==> src/rtl/debug_pkg.sv <==
// Shared constants and types for the debug mailbox: function codes written to
// word 0 and the PRINT unpacker state encoding.
package debug_pkg;

    localparam logic [31:0] DBG_FINISH    = 32'h0000_0000;
    localparam logic [31:0] DBG_ASSERT_EQ = 32'h0000_0001;
    localparam logic [31:0] DBG_ASSERT_NE = 32'h0000_0002;
    localparam logic [31:0] DBG_PRINT     = 32'h0000_0003;
    localparam logic [31:0] DBG_REGCHK    = 32'h0001_0000;
    localparam logic [31:0] DBG_DUMP      = 32'hFFFF_0000;

    typedef enum logic {
        IDLE,
        UNPACK
    } unpack_state_e;

endpackage

==> src/rtl/byte_fifo.sv <==
// Synchronous circular FIFO of bytes with full/empty flags and an occupancy count.
// The head reads as zero while empty so the consumer never sees stale storage.
module byte_fifo #(
    parameter int DEPTH = 16,
    parameter int W     = 8
) (
    input  logic                     clk,
    input  logic                     rst_n,
    input  logic                     push,
    input  logic [W-1:0]             push_data,
    input  logic                     pop,
    output logic [W-1:0]             head,
    output logic                     full,
    output logic                     empty,
    output logic [$clog2(DEPTH):0]   count
);

    localparam int AW = $clog2(DEPTH);

    logic [W-1:0]  mem_q [DEPTH];
    logic [AW-1:0] wr_ptr_q, wr_ptr_d;
    logic [AW-1:0] rd_ptr_q, rd_ptr_d;
    logic [AW:0]   count_q, count_d;
    logic          do_push, do_pop;

    assign empty   = (count_q == '0);
    assign full    = count_q[AW];
    assign count   = count_q;
    assign do_pop  = pop && !empty;
    // A push into a full FIFO is legal only when the head leaves on the same edge.
    assign do_push = push && (!full || do_pop);
    assign head    = empty ? '0 : mem_q[rd_ptr_q];

    always_comb begin
        wr_ptr_d = wr_ptr_q;
        rd_ptr_d = rd_ptr_q;
        count_d  = count_q;
        if (do_push) wr_ptr_d = wr_ptr_q + AW'(1);
        if (do_pop)  rd_ptr_d = rd_ptr_q + AW'(1);
        case ({do_push, do_pop})
            2'b10:   count_d = count_q + (AW+1)'(1);
            2'b01:   count_d = count_q - (AW+1)'(1);
            default: count_d = count_q;
        endcase
    end

    always_ff @(posedge clk) begin
        if (do_push) mem_q[wr_ptr_q] <= push_data;
    end

    always_ff @(posedge clk or negedge rst_n) begin
        if (!rst_n) begin
            wr_ptr_q <= '0;
            rd_ptr_q <= '0;
            count_q  <= '0;
        end else begin
            wr_ptr_q <= wr_ptr_d;
            rd_ptr_q <= rd_ptr_d;
            count_q  <= count_d;
        end
    end

endmodule

==> src/rtl/debug_mailbox.sv <==
// Memory-mapped debug mailbox: argument words, word-0 command strobe, sticky
// FINISH/overflow flags, and a PRINT unpacker feeding a console byte FIFO.
module debug_mailbox
    import debug_pkg::*;
#(
    parameter int ARG_WORDS  = 8,
    parameter int FIFO_DEPTH = 16
) (
    input  logic                              clk,
    input  logic                              reset,
    input  logic                              we,
    input  logic [$clog2(ARG_WORDS)-1:0]      addr,
    input  logic [31:0]                       wd,
    output logic [31:0]                       rd,
    output logic [ARG_WORDS-1:0][31:0]        datas,
    output logic                              cmd_valid,
    output logic [31:0]                       cmd_func,
    output logic                              busy,
    output logic                              char_valid,
    output logic [7:0]                        char_data,
    input  logic                              char_ready,
    output logic                              halted,
    output logic                              overflow
);

    logic [ARG_WORDS-1:0][31:0] datas_q;
    logic                       cmd_valid_q;
    logic [31:0]                cmd_func_q;
    logic                       halted_q;
    logic                       overflow_q;
    logic [31:0]                snap_q;
    unpack_state_e              state_q, state_d;
    logic [1:0]                 idx_q, idx_d;

    logic                       word0_wr, print_wr;
    logic                       fifo_push, fifo_pop, fifo_full, fifo_empty;
    logic [7:0]                 cur_byte, fifo_head;
    logic [$clog2(FIFO_DEPTH):0] fifo_count;

    assign word0_wr = we && (addr == '0);
    assign print_wr = word0_wr && (wd == DBG_PRINT);
    assign cur_byte = snap_q[{idx_q, 3'b000} +: 8];
    assign fifo_pop = !fifo_empty && char_ready;

    assign rd         = datas_q[addr];
    assign datas      = datas_q;
    assign cmd_valid  = cmd_valid_q;
    assign cmd_func   = cmd_func_q;
    assign halted     = halted_q;
    assign overflow   = overflow_q;
    assign char_valid = !fifo_empty;
    assign char_data  = fifo_head;
    // Count MSB is set exactly when the FIFO holds FIFO_DEPTH bytes.
    assign busy       = (state_q != IDLE) || fifo_count[$clog2(FIFO_DEPTH)];

    always_comb begin
        state_d   = state_q;
        idx_d     = idx_q;
        fifo_push = 1'b0;
        case (state_q)
            IDLE: begin
                if (print_wr) begin
                    state_d = UNPACK;
                    idx_d   = 2'd0;
                end
            end
            UNPACK: begin
                // A NUL terminates the string without being pushed.
                if (cur_byte == 8'h00) begin
                    state_d = IDLE;
                end else if (!fifo_full || fifo_pop) begin
                    fifo_push = 1'b1;
                    if (idx_q == 2'd3) state_d = IDLE;
                    else               idx_d   = idx_q + 2'd1;
                end
            end
            default: state_d = IDLE;
        endcase
    end

    always_ff @(posedge clk or negedge reset) begin
        if (!reset) begin
            datas_q     <= '0;
            cmd_valid_q <= 1'b0;
            cmd_func_q  <= '0;
            halted_q    <= 1'b0;
            overflow_q  <= 1'b0;
            snap_q      <= '0;
            state_q     <= IDLE;
            idx_q       <= 2'd0;
        end else begin
            if (we) datas_q[addr] <= wd;
            cmd_valid_q <= word0_wr;
            if (word0_wr) cmd_func_q <= wd;
            if (word0_wr && (wd == DBG_FINISH)) halted_q <= 1'b1;
            // A PRINT arriving mid-string is dropped; the current string carries on.
            if (print_wr && (state_q == UNPACK)) overflow_q <= 1'b1;
            if (print_wr && (state_q == IDLE))   snap_q     <= datas_q[1];
            state_q <= state_d;
            idx_q   <= idx_d;
        end
    end

    byte_fifo #(
        .DEPTH (FIFO_DEPTH),
        .W     (8)
    ) u_fifo (
        .clk       (clk),
        .rst_n     (reset),
        .push      (fifo_push),
        .push_data (cur_byte),
        .pop       (fifo_pop),
        .head      (fifo_head),
        .full      (fifo_full),
        .empty     (fifo_empty),
        .count     (fifo_count)
    );

endmodule

==> config.mk <==
export PLATFORM = asap7
export DESIGN_NAME = debug_mailbox
export DESIGN_NICKNAME = d
export VERILOG_FILES = /design/src/rtl/debug_pkg.sv /design/src/rtl/byte_fifo.sv /design/src/rtl/debug_mailbox.sv
export SDC_FILE = /design/constraint.sdc
export NUM_CORES = 1
export LEC_CHECK = 0
export BUFFER_PORTS_ARGS = -buffer_cell BUFx2_ASAP7_75t_R
export CAP_MARGIN = 20
export CORE_UTILIZATION = 60
export CORNER = BC
export DETAILED_ROUTE_END_ITERATION = 8
export HOLD_SLACK_MARGIN = 3.0
export PLACE_DENSITY = 0.81
export SETUP_SLACK_MARGIN = 15.0
export SKIP_LAST_GASP = 1
export SLEW_MARGIN = 20
export SYNTH_ARGS = -nofsm -noshare
export SYNTH_HDL_FRONTEND = slang
export SYNTH_SLANG_ARGS = --single-unit
==> constraint.sdc <==
# times in ps, capacitances in fF
create_clock -name clk -period 620 [get_ports clk]
set_input_delay 31 -clock clk [delete_from_list [all_inputs] [get_ports clk]]
set_output_delay 31 -clock clk [all_outputs]
set_load 10 [all_outputs]
Word level (Yosys, flattened, before mapping)
Memories as Yosys holds them, arrays and structs flattened. Cells that the tools add are included.

Shifts and indexed selects: 1. Muxes and demuxes: 22. Reductions and logical operators: 20. Eq/ne operators: 8. $add $sub $neg: 5. Bitwise logic cells: 1. Magnitude comparators: 2.

Operators with widths (count): bitwise mux 256 bit (1); binary-select mux 32 bit (select 3 bit) (1); demux 32 bit (select 3 bit) (1); two-way mux 32 bit (2); == test 32 x 2 -> 1 bit, second input constant (1); logical NOT 32 bit (1); variable part select 32 x 6 -> 8 bit (1); case mux 5 bit (2 select lines) (1); logical AND 1 bit (9); two-way mux 1 bit (9); adder 4 x 1 -> 4 bit, second input constant (2); logical NOT 8 bit (1); two-way mux 2 bit (4); two-way mux 8 bit (1); inequality test 2 bit, second input constant (3); adder 5 x 1 -> 5 bit, second input constant (1); logical NOT 5 bit (1); subtractor 5 x 1 -> 5 bit, second input constant (1); == test 2 bit, second input constant (2); less-than comparator 3 x 4 -> 1 bit, second input constant (1); case mux 2 bit (2 select lines) (1); AND reduction 4 bit (1); greater-or-equal comparator 3 x 1 -> 1 bit, second input constant (1); logical NOT 3 bit (1); 8 further kinds (11).

Word-level logic and storage cells: 78. Memories: 1. Output and inout bits: 333. Register bits after elaboration: 339. Bits in writable memories: 128.

Memories: u_fifo.mem_q (depth 16, bits a word 8, rd ports 1, clocked after memory_dff 0, write ports 1, RTL line byte_fifo.sv:20) `logic [W-1:0] mem_q [DEPTH];`.

Logic depth before layout (Yosys ltp)
Gate-level depths: netlist (run 1).

Word-level depth: 10. Mapped depth: 14. Mapped depth without buffers: 11.

Hierarchy
From an unflattened synthesis (run 1), not the netlist that was laid out.

Cells, all modules: 2403. Area total of the unflattened synthesis: 322.612 um2.

Modules (own cells, without submodules): debug_mailbox (area each 225.757 um2, cells each 1700, instances 1); byte_fifo (area each 96.855 um2, cells each 703, instances 1).

Worst setup path after synthesis (run 1)
No wires, ideal clock.

Path kind: reg-to-reg. From: register idx_q[0]. To: register u_fifo.count_q[4], in the netlist u_fifo.count[4]. Setup time: 15.5 ps. Stages on the path, launching flop included: 14. Path slack: 306.7 ps. Arrival: 297.8 ps. Cells stage by stage: DFFASRHQNx1 > BUFx6f > BUFx12f > NAND2x1 > OA211x2 > OR4x1 > OR4x2 > NAND2x2 > BUFx6f > AND2x2 > FAx1 > OR3x1 > OA21x2 > OAI22x1.

Cells in the longest elaborated chain, start to end: 7. Elaborated cells between the ends (all ways): 9.

Ends and longest elaborated chain: start: declaration (RTL line debug_mailbox.sv:33) `logic [1:0] idx_q, idx_d;`; start signal: assignment (RTL line debug_mailbox.sv:100) `idx_q <= idx_d;`; variable part select 32 x 6 -> 8 bit * (RTL line debug_mailbox.sv:42) `assign cur_byte = snap_q[{idx_q, 3'b000} +: 8];`; logical NOT 8 bit * (RTL line debug_mailbox.sv:69) `if (cur_byte == 8'h00) begin`; two-way mux 1 bit * (RTL line debug_mailbox.sv:69); two-way mux 1 bit * (RTL line debug_mailbox.sv:60) `case (state_q)`; logical AND 1 bit * (RTL line byte_fifo.sv:31) `assign do_push = push && (!full || do_pop);`; == test 2 x 1 -> 1 bit / == test 2 bit (equally long branches) (RTL line byte_fifo.sv:40) `case ({do_push, do_pop})`; case mux 5 bit (2 select lines) / nonzero test 2 bit (equally long branches); end signal: assignment (RTL line byte_fifo.sv:59) `count_q <= count_d;`; end: declaration (RTL line byte_fifo.sv:23) `logic [AW:0] count_q, count_d;`.

Every way passes the cells marked *; elsewhere a longest branch is shown, timed or not. A chain may end at the register's enable or synchronous reset.

Worst setup path in the final report (run 1)
From: register u_fifo.rd_ptr_q[0]. To: output char_data[5].

Cells in the longest elaborated chain, start to end: 2.

Ends and longest elaborated chain: start: declaration (RTL line byte_fifo.sv:22) `logic [AW-1:0] rd_ptr_q, rd_ptr_d;`; start signal: assignment (RTL line byte_fifo.sv:58) `rd_ptr_q <= rd_ptr_d;`; memory read (16 x 8 bit); two-way mux 8 bit (RTL line byte_fifo.sv:32) `assign head = empty ? '0 : mem_q[rd_ptr_q];`; end: declaration (RTL line debug_mailbox.sv:20) `output logic [7:0] char_data,`.

No other way between the ends.

==> results of run 1 <==
==> per-layer routing <==
metal  wire [microns]  vias up  part of all wire [%]
M1                  -     9104                     -
M2               2530    13900                    28
M3               4480     2505                    50
M4               1580      341                    18
M5                350        2                   3.9
M6                  1        0                 0.011
M7                  0        -                     0
==> layout by cell type (no fill, tap or decap), types with 2 or more instances in the layout <==
cell	n
AND2x2	65
AND3x1	41
AND3x2	6
AND4x1	92
AND4x2	40
AO21x1	330
AO22x1	2
AOI21x1	128
BUFx16f	20
BUFx2	461
BUFx3	8
BUFx6f	5
BUFx8	5
DFFASRHQNx1	307
DFFHQNx1	128
INVx1	321
INVx3	3
INVx5	2
NAND2x1	183
NOR2x1	242
OA211x2	167
OA21x2	71
OAI21x1	8
OR2x2	9
OR3x1	35
OR4x1	50
OR5x1	10
TIEHIx1	307
XNOR2x1	2
XNOR2x2	6
==> where the power goes <==
| group | internal [mW] | switching, mW |
|---|---|---|
| registers | 1.12 | 0.159 |
| clock network | 0.371 | 0.380 |
| logic | 0.543 | 1.14 |
| total | 2.03 | 1.68 |
==> critical path, stage by stage, from the launching register on <==
cell and delay (ps):
DFFASRHQNx1 43, BUFx6f 20, INVx1 142, BUFx3 44, AO21x1 19, OA21x2 17, OAI21x1 8, AND3x1 17
OA21x2 17, BUFx2 25
==> synth_stat cells, drive strengths merged <==
cell	n	share of area (%)
AO21	330	8.6
INV	322	4.2
DFFASRHQN	307	35
BUF	271	6.4
NOR2	242	6.3
NAND2	184	4.8
OA211	167	5.8
AND4	132	4.2
AOI21	128	4.5
DFFHQN	128	11
OA21	71	2.2
AND2	66	1.7
OR4	51	1.6
AND3	47	1.2
OR3	35	0.91
OR5	10	0.35
OR2	9	0.23
OAI21	8	0.28
XNOR2	8	0.39
AO22	2	0.078
AND5	1	0.035
AOI211	1	0.052
FA	1	0.061
NAND3	1	0.048
OA31	1	0.065
OAI22	1	0.044
TIEHI	1	0.013
XOR2	1	0.048
==> cell type report <==
| type | count | area (sq um) |
|---|---|---|
| inverter | 322 | 14.1 |
| sequential | 435 | 154 |
| fill | 2770 | 179 |
| clock inverter | 8 | 0.977 |
| tap | 174 | 5.07 |
| timing repair buffer | 467 | 34.5 |
| clock buffer | 34 | 8.12 |
| tie | 307 | 13.4 |
| multi-input combinational | 1497 | 146 |
==> sequential cells by signal, summed over array words and instances, names as in the netlist <==
| signal | cells |
|---|---|
| cmd_func | 31 |
| cmd_valid | 1 |
| datas | 225 |
| halted | 1 |
| idx_q | 2 |
| overflow | 1 |
| snap_q | 32 |
| state_q | 1 |
| u_fifo.count | 5 |
| u_fifo.mem_q | 128 |
| u_fifo.rd_ptr_q | 4 |
| u_fifo.wr_ptr_q | 4 |
==> timing repair <==
action                                  4_1_cts  5_1_grt
hold buffers                                 84        1
endpoints found under the setup margin        0        0
endpoints found under the hold margin       365        1
==> worst paths after layout <==
| check | startpoint | end | cells after the start |
|---|---|---|---|
| setup / recovery | u_fifo.rd_ptr_q[0] | char_data[5] | 9 |
| hold / removal | addr[1] | datas[186] | 3 |
| setup reg to reg | idx_q[0] | u_fifo.mem_q[1][3] | 6 |
| hold reg to reg | u_fifo.mem_q[8][1] | u_fifo.mem_q[8][1] | 1 |
| max in group asynchronous | reset | halted | 5 |
| min in group asynchronous | reset | datas[46] | 4 |
==> metrics by stage <==
| stage | power (mW) | worst slack, ps |
|---|---|---|
| global placement | 2.94 | 233 |
| detailed placement | 2.95 | 225 |
| global route | 3.78 | 103 |
| finish | 3.71 | 82.1 |
| floorplan | 2.63 | 307 |
| CTS | 3.70 | 166 |
==> logic make-up (layout without fill, tap and decap cells) <==
kind of cell | Yosys count | after routing | share of synthesized area, %
and+or+nand+nor | 778 | 778 | 21.4
AOI/OAI and AO/OA | 709 | 709 | 21.6
buffers and inverters | 593 | 831 | 10.6
DFF | 435 | 435 | 45.9
xor gates and xnor gates | 9 | 9 | 0.440
adders and majority gates | 1 | 1 | 0.0609
other | 1 | 307 | 0.0131
==> flow_metrics.tcl, run 1 <==
set metrics [dict create \
    placed_area_sq_um 361 \
    grt_overflow_total 0 \
    hold_viol_final 0 \
    routed_wl_microns 8940 \
    maxSlewViolCount 0 \
    cts_root_buf "BUFx8" \
    die_area_sq_um 657 \
    vias 25900 \
    synth_seq_cells 435 \
    place_hpwl_microns 6040 \
    worstSkewPairLatency_ps 76 \
    rows 87 \
    cp.required_ps 589 \
    grt_pass1_wl_microns 13100 \
    crit_type "reg2out" \
    grt_max_degree 137 \
    synth.distinct_cells 36 \
    start_util_pct 60.4 \
    grt_use_total_pct 15.9 \
    power.density_nw_per_um2 9870 \
    cts_tree "done" \
    relSlewSlack_pct 14.3 \
    first_global_vias 22900 \
    drtIter0Drc 767 \
    cts.repair.resized 0 \
    dp.cells 3117 \
    r2r_setup_slack_ps 189 \
    rsz0062_at_grt "no" \
    syn_inst 2526 \
    cp-end-kind "primary output" \
    fin_crit_ps 538 \
    grt_use_m3_pct 33.4 \
    ys_seq_area_share_pct 45.9 \
    gp_congestion 0.609 \
    postCtsSetupRepairBufs 0 \
    peakVddDrop_mv 3.27 \
    grtUsagem4_pct 5.84 \
    drive_gt1_share_pct 28.6 \
    io_pins 372 \
    die_w_microns 25.6 \
    cts_buffer_depth 3 \
    die_h_microns 25.6 \
    clkTransAtPathRegs_ps 15 \
    final-setup-viol-count 0 \
    hold_class "in2reg" \
    fmax_mhz 1860 \
    start_kind "flop" \
    wl_per_cell_microns 2.76 \
    synthToLayoutAreaGrowth_pct 12.2 \
    cts_buffers 23 \
    drtPass1Iterations 4 \
    ant_nets 0 \
    arrival_ps 507 \
    outcome "finished, final reports clean" \
    viasPerCell 7.98 \
    route.detailed.drc 0 \
    critical_path.max_fanout 83 \
    yosys_warnings 1 \
    use_m2_pct 35.4 \
    fin_skew_ps 8.48 \
    finalCritPeriodShare_pct 86.8 \
    p_leak_nw 205 \
    tightestPinTransition_ps 274 \
    core_region_area_sq_um 554 \
    cts-htree-levels 1 \
    cap_viol_max_count 0 \
    postLayoutCoreUtil_pct 67.8 \
    grt.busiest_layer "M2" \
    final_cell_count_no_fill 3244 \
    finalInstanceArea_sq_um 376 \
    netlist_area_sq_um 335 \
    nets 3093 \
    io_buffer_count 371 \
    holdWs_ps 6.05 \
    setup_tns_ps 0 \
    num_antenna_cells 0 \
    cts_sinks 435 \
    avgSynthCellArea_sq_um 0.133 \
]
No activity file was read; power rests on OpenSTA's default activity.
==> run 2: changes to the inputs <==
--- a/config.mk
+++ b/config.mk
@@ -7,11 +7,11 @@
 export LEC_CHECK = 0
 export BUFFER_PORTS_ARGS = -buffer_cell BUFx2_ASAP7_75t_R
 export CAP_MARGIN = 20
-export CORE_UTILIZATION = 60
+export CORE_UTILIZATION = 30
 export CORNER = BC
 export DETAILED_ROUTE_END_ITERATION = 8
 export HOLD_SLACK_MARGIN = 3.0
-export PLACE_DENSITY = 0.81
+export PLACE_DENSITY = 0.46
 export SETUP_SLACK_MARGIN = 15.0
 export SKIP_LAST_GASP = 1
 export SLEW_MARGIN = 20
==> run 2 against run 1 <==
Net effect: via count increased by 0.85%; core utilization decreased by 33 points; clock power increased by 14%; non-clock buffer count increased by 27; first-iteration DRC count decreased by 35%; sequential power about the same; critical path depth increased by 1; largest cell class unchanged.
==> flow_metrics.tcl, run 2 (synthesized netlist as in run 1, its figures left out) <==
set metrics [dict create \
    clkTransAtPathRegs_ps 17 \
    worstSkewPairLatency_ps 77 \
    preCtsSetupSlack_ps 223 \
    layout_setup_ws_ps 103 \
    grt_pass1_wl_microns 15000 \
    cap_viol_max_count 0 \
    cp-end-kind "primary output" \
    final_common_cell "BUFx2" \
    power.density_nw_per_um2 9970 \
    first_global_vias 22900 \
    hold_viol_final 0 \
    largest_reg_flops 225 \
    cp.required_ps 589 \
    grt_overflow_total 0 \
    multiInputGateArea_sq_um 146 \
    drtIter0Drc 500 \
    crit_type "reg2out" \
    cts_tree "done" \
    vias 26100 \
    dp.cells 3256 \
    rows 123 \
    fin_crit_ps 517 \
    drive_gt1_share_pct 29.4 \
    cts_hold_buffers 100 \
    peakVddDrop_mv 3.52 \
    final-setup-viol-count 0 \
    nets 3123 \
    grt_max_degree 137 \
    relSlewSlack_pct 14.0 \
    place_hpwl_microns 6960 \
    fill_cells 5411 \
    holdWs_ps 7.43 \
    route.detailed.drc 0 \
    tightestPinTransition_ps 275 \
    outcome "finished, final reports clean" \
    start_util_pct 30.2 \
    layout_common_cells "BUFx2, AO21x1, INVx1, DFFASRHQNx1, TIEHIx1" \
    cts_sinks 435 \
    drtPass1Iterations 4 \
    num_antenna_cells 0 \
    arrival_ps 486 \
    cts-htree-levels 1 \
    postCtsSetupRepairBufs 0 \
    gp_congestion 0.566 \
    synthToLayoutAreaGrowth_pct 14.8 \
    ant_nets 0 \
    viasPerCell 7.65 \
    die_h_microns 35.4 \
    die_area_sq_um 1250 \
    setup_tns_ps 0 \
    start_kind "flop" \
    final_cell_count_no_fill 3410 \
    core_region_area_sq_um 1110 \
    die_w_microns 35.4 \
    critical_path.max_fanout 83 \
    rsz0062_at_grt "no" \
    grt_use_total_pct 9.68 \
    fin_skew_ps 9.01 \
    seq_area_sq_um 154 \
    hold_class "in2async" \
    fmax_mhz 1930 \
    power_mw 3.84 \
    p_leak_nw 210 \
    cts_buffer_depth 3 \
    maxSlewViolCount 0 \
    routed_wl_microns 10500 \
    cts_root_buf "BUFx8" \
    io_buffer_count 371 \
    cts_buffers 26 \
    wl_per_cell_microns 3.08 \
    finalCritPeriodShare_pct 83.5 \
    io_pins 372 \
]
-- run 2: cell types whose count changed in the layout (fill, tap and decap cells not counted), sizes merged --
| cell | previous run | this run |
|---|---|---|
| INV | 329 | 331 |
| BUF | 501 | 531 |
-- run 2: path summary, 6_finish.rpt --
path                            cells past startpoint               start                 end  slack, ps
min in group clk                                    4              wd[27]          datas[219]          9
worst max register to register                      6            idx_q[0]  u_fifo.mem_q[2][5]        202
worst min register to register                      1  u_fifo.mem_q[2][4]  u_fifo.mem_q[2][4]         36
worst max-delay path                               10  u_fifo.rd_ptr_q[0]        char_data[2]        103
worst min-delay path                                5               reset        cmd_func[10]          7
max in group asynchronous                           5               reset          datas[122]        519
-- run 2: layout make-up --
class                   count  share of cell area (%)
tie cells                 307                    3.49
well taps                 308                    2.33
repair buffers            494                    9.86
flip-flops and latches    435                    39.9
clock inverters            10                   0.265
clock buffers              37                    2.52
multi-input cells        1497                    37.9
inverters                 322                    3.66
-- run 2: critical path: stages, from the launching register on --
cell         delay (ps)
DFFASRHQNx1          42
BUFx6f               24
INVx1                80
BUFx3                51
AO21x1               26
OR2x2                16
OA211x2              25
OR3x1                21
INVx1                 9
OA21x2               16
BUFx2                26
-- run 2: report_power, final --
group / total (mW) / internal [mW] / switching [mW] / leakage (nW)
clock network: 0.857 / 0.448 / 0.408 / 10.2
registers: 1.28 / 1.12 / 0.156 / 51.2
logic: 1.70 / 0.552 / 1.15 / 148
total: 3.84 / 2.12 / 1.72 / 210
-- run 2: per-layer routing --
layer / vias up / track usage, % / routed length [microns]
M7: - / 0 / 0
M6: 0 / 0 / 0
M5: 2 / 1.62 / 272
M4: 259 / 2.87 / 975
M3: 1560 / 19.9 / 5150
M2: 15100 / 22.8 / 4100
M1: 9165 / - / -
-- run 2: through the flow --
step                area [sq um]  utilization (%)
floorplan                    348                -
global placement             365             32.9
detailed placement           365             32.9
CTS                          383             34.6
global route                 385             34.7
finish                       385             34.7
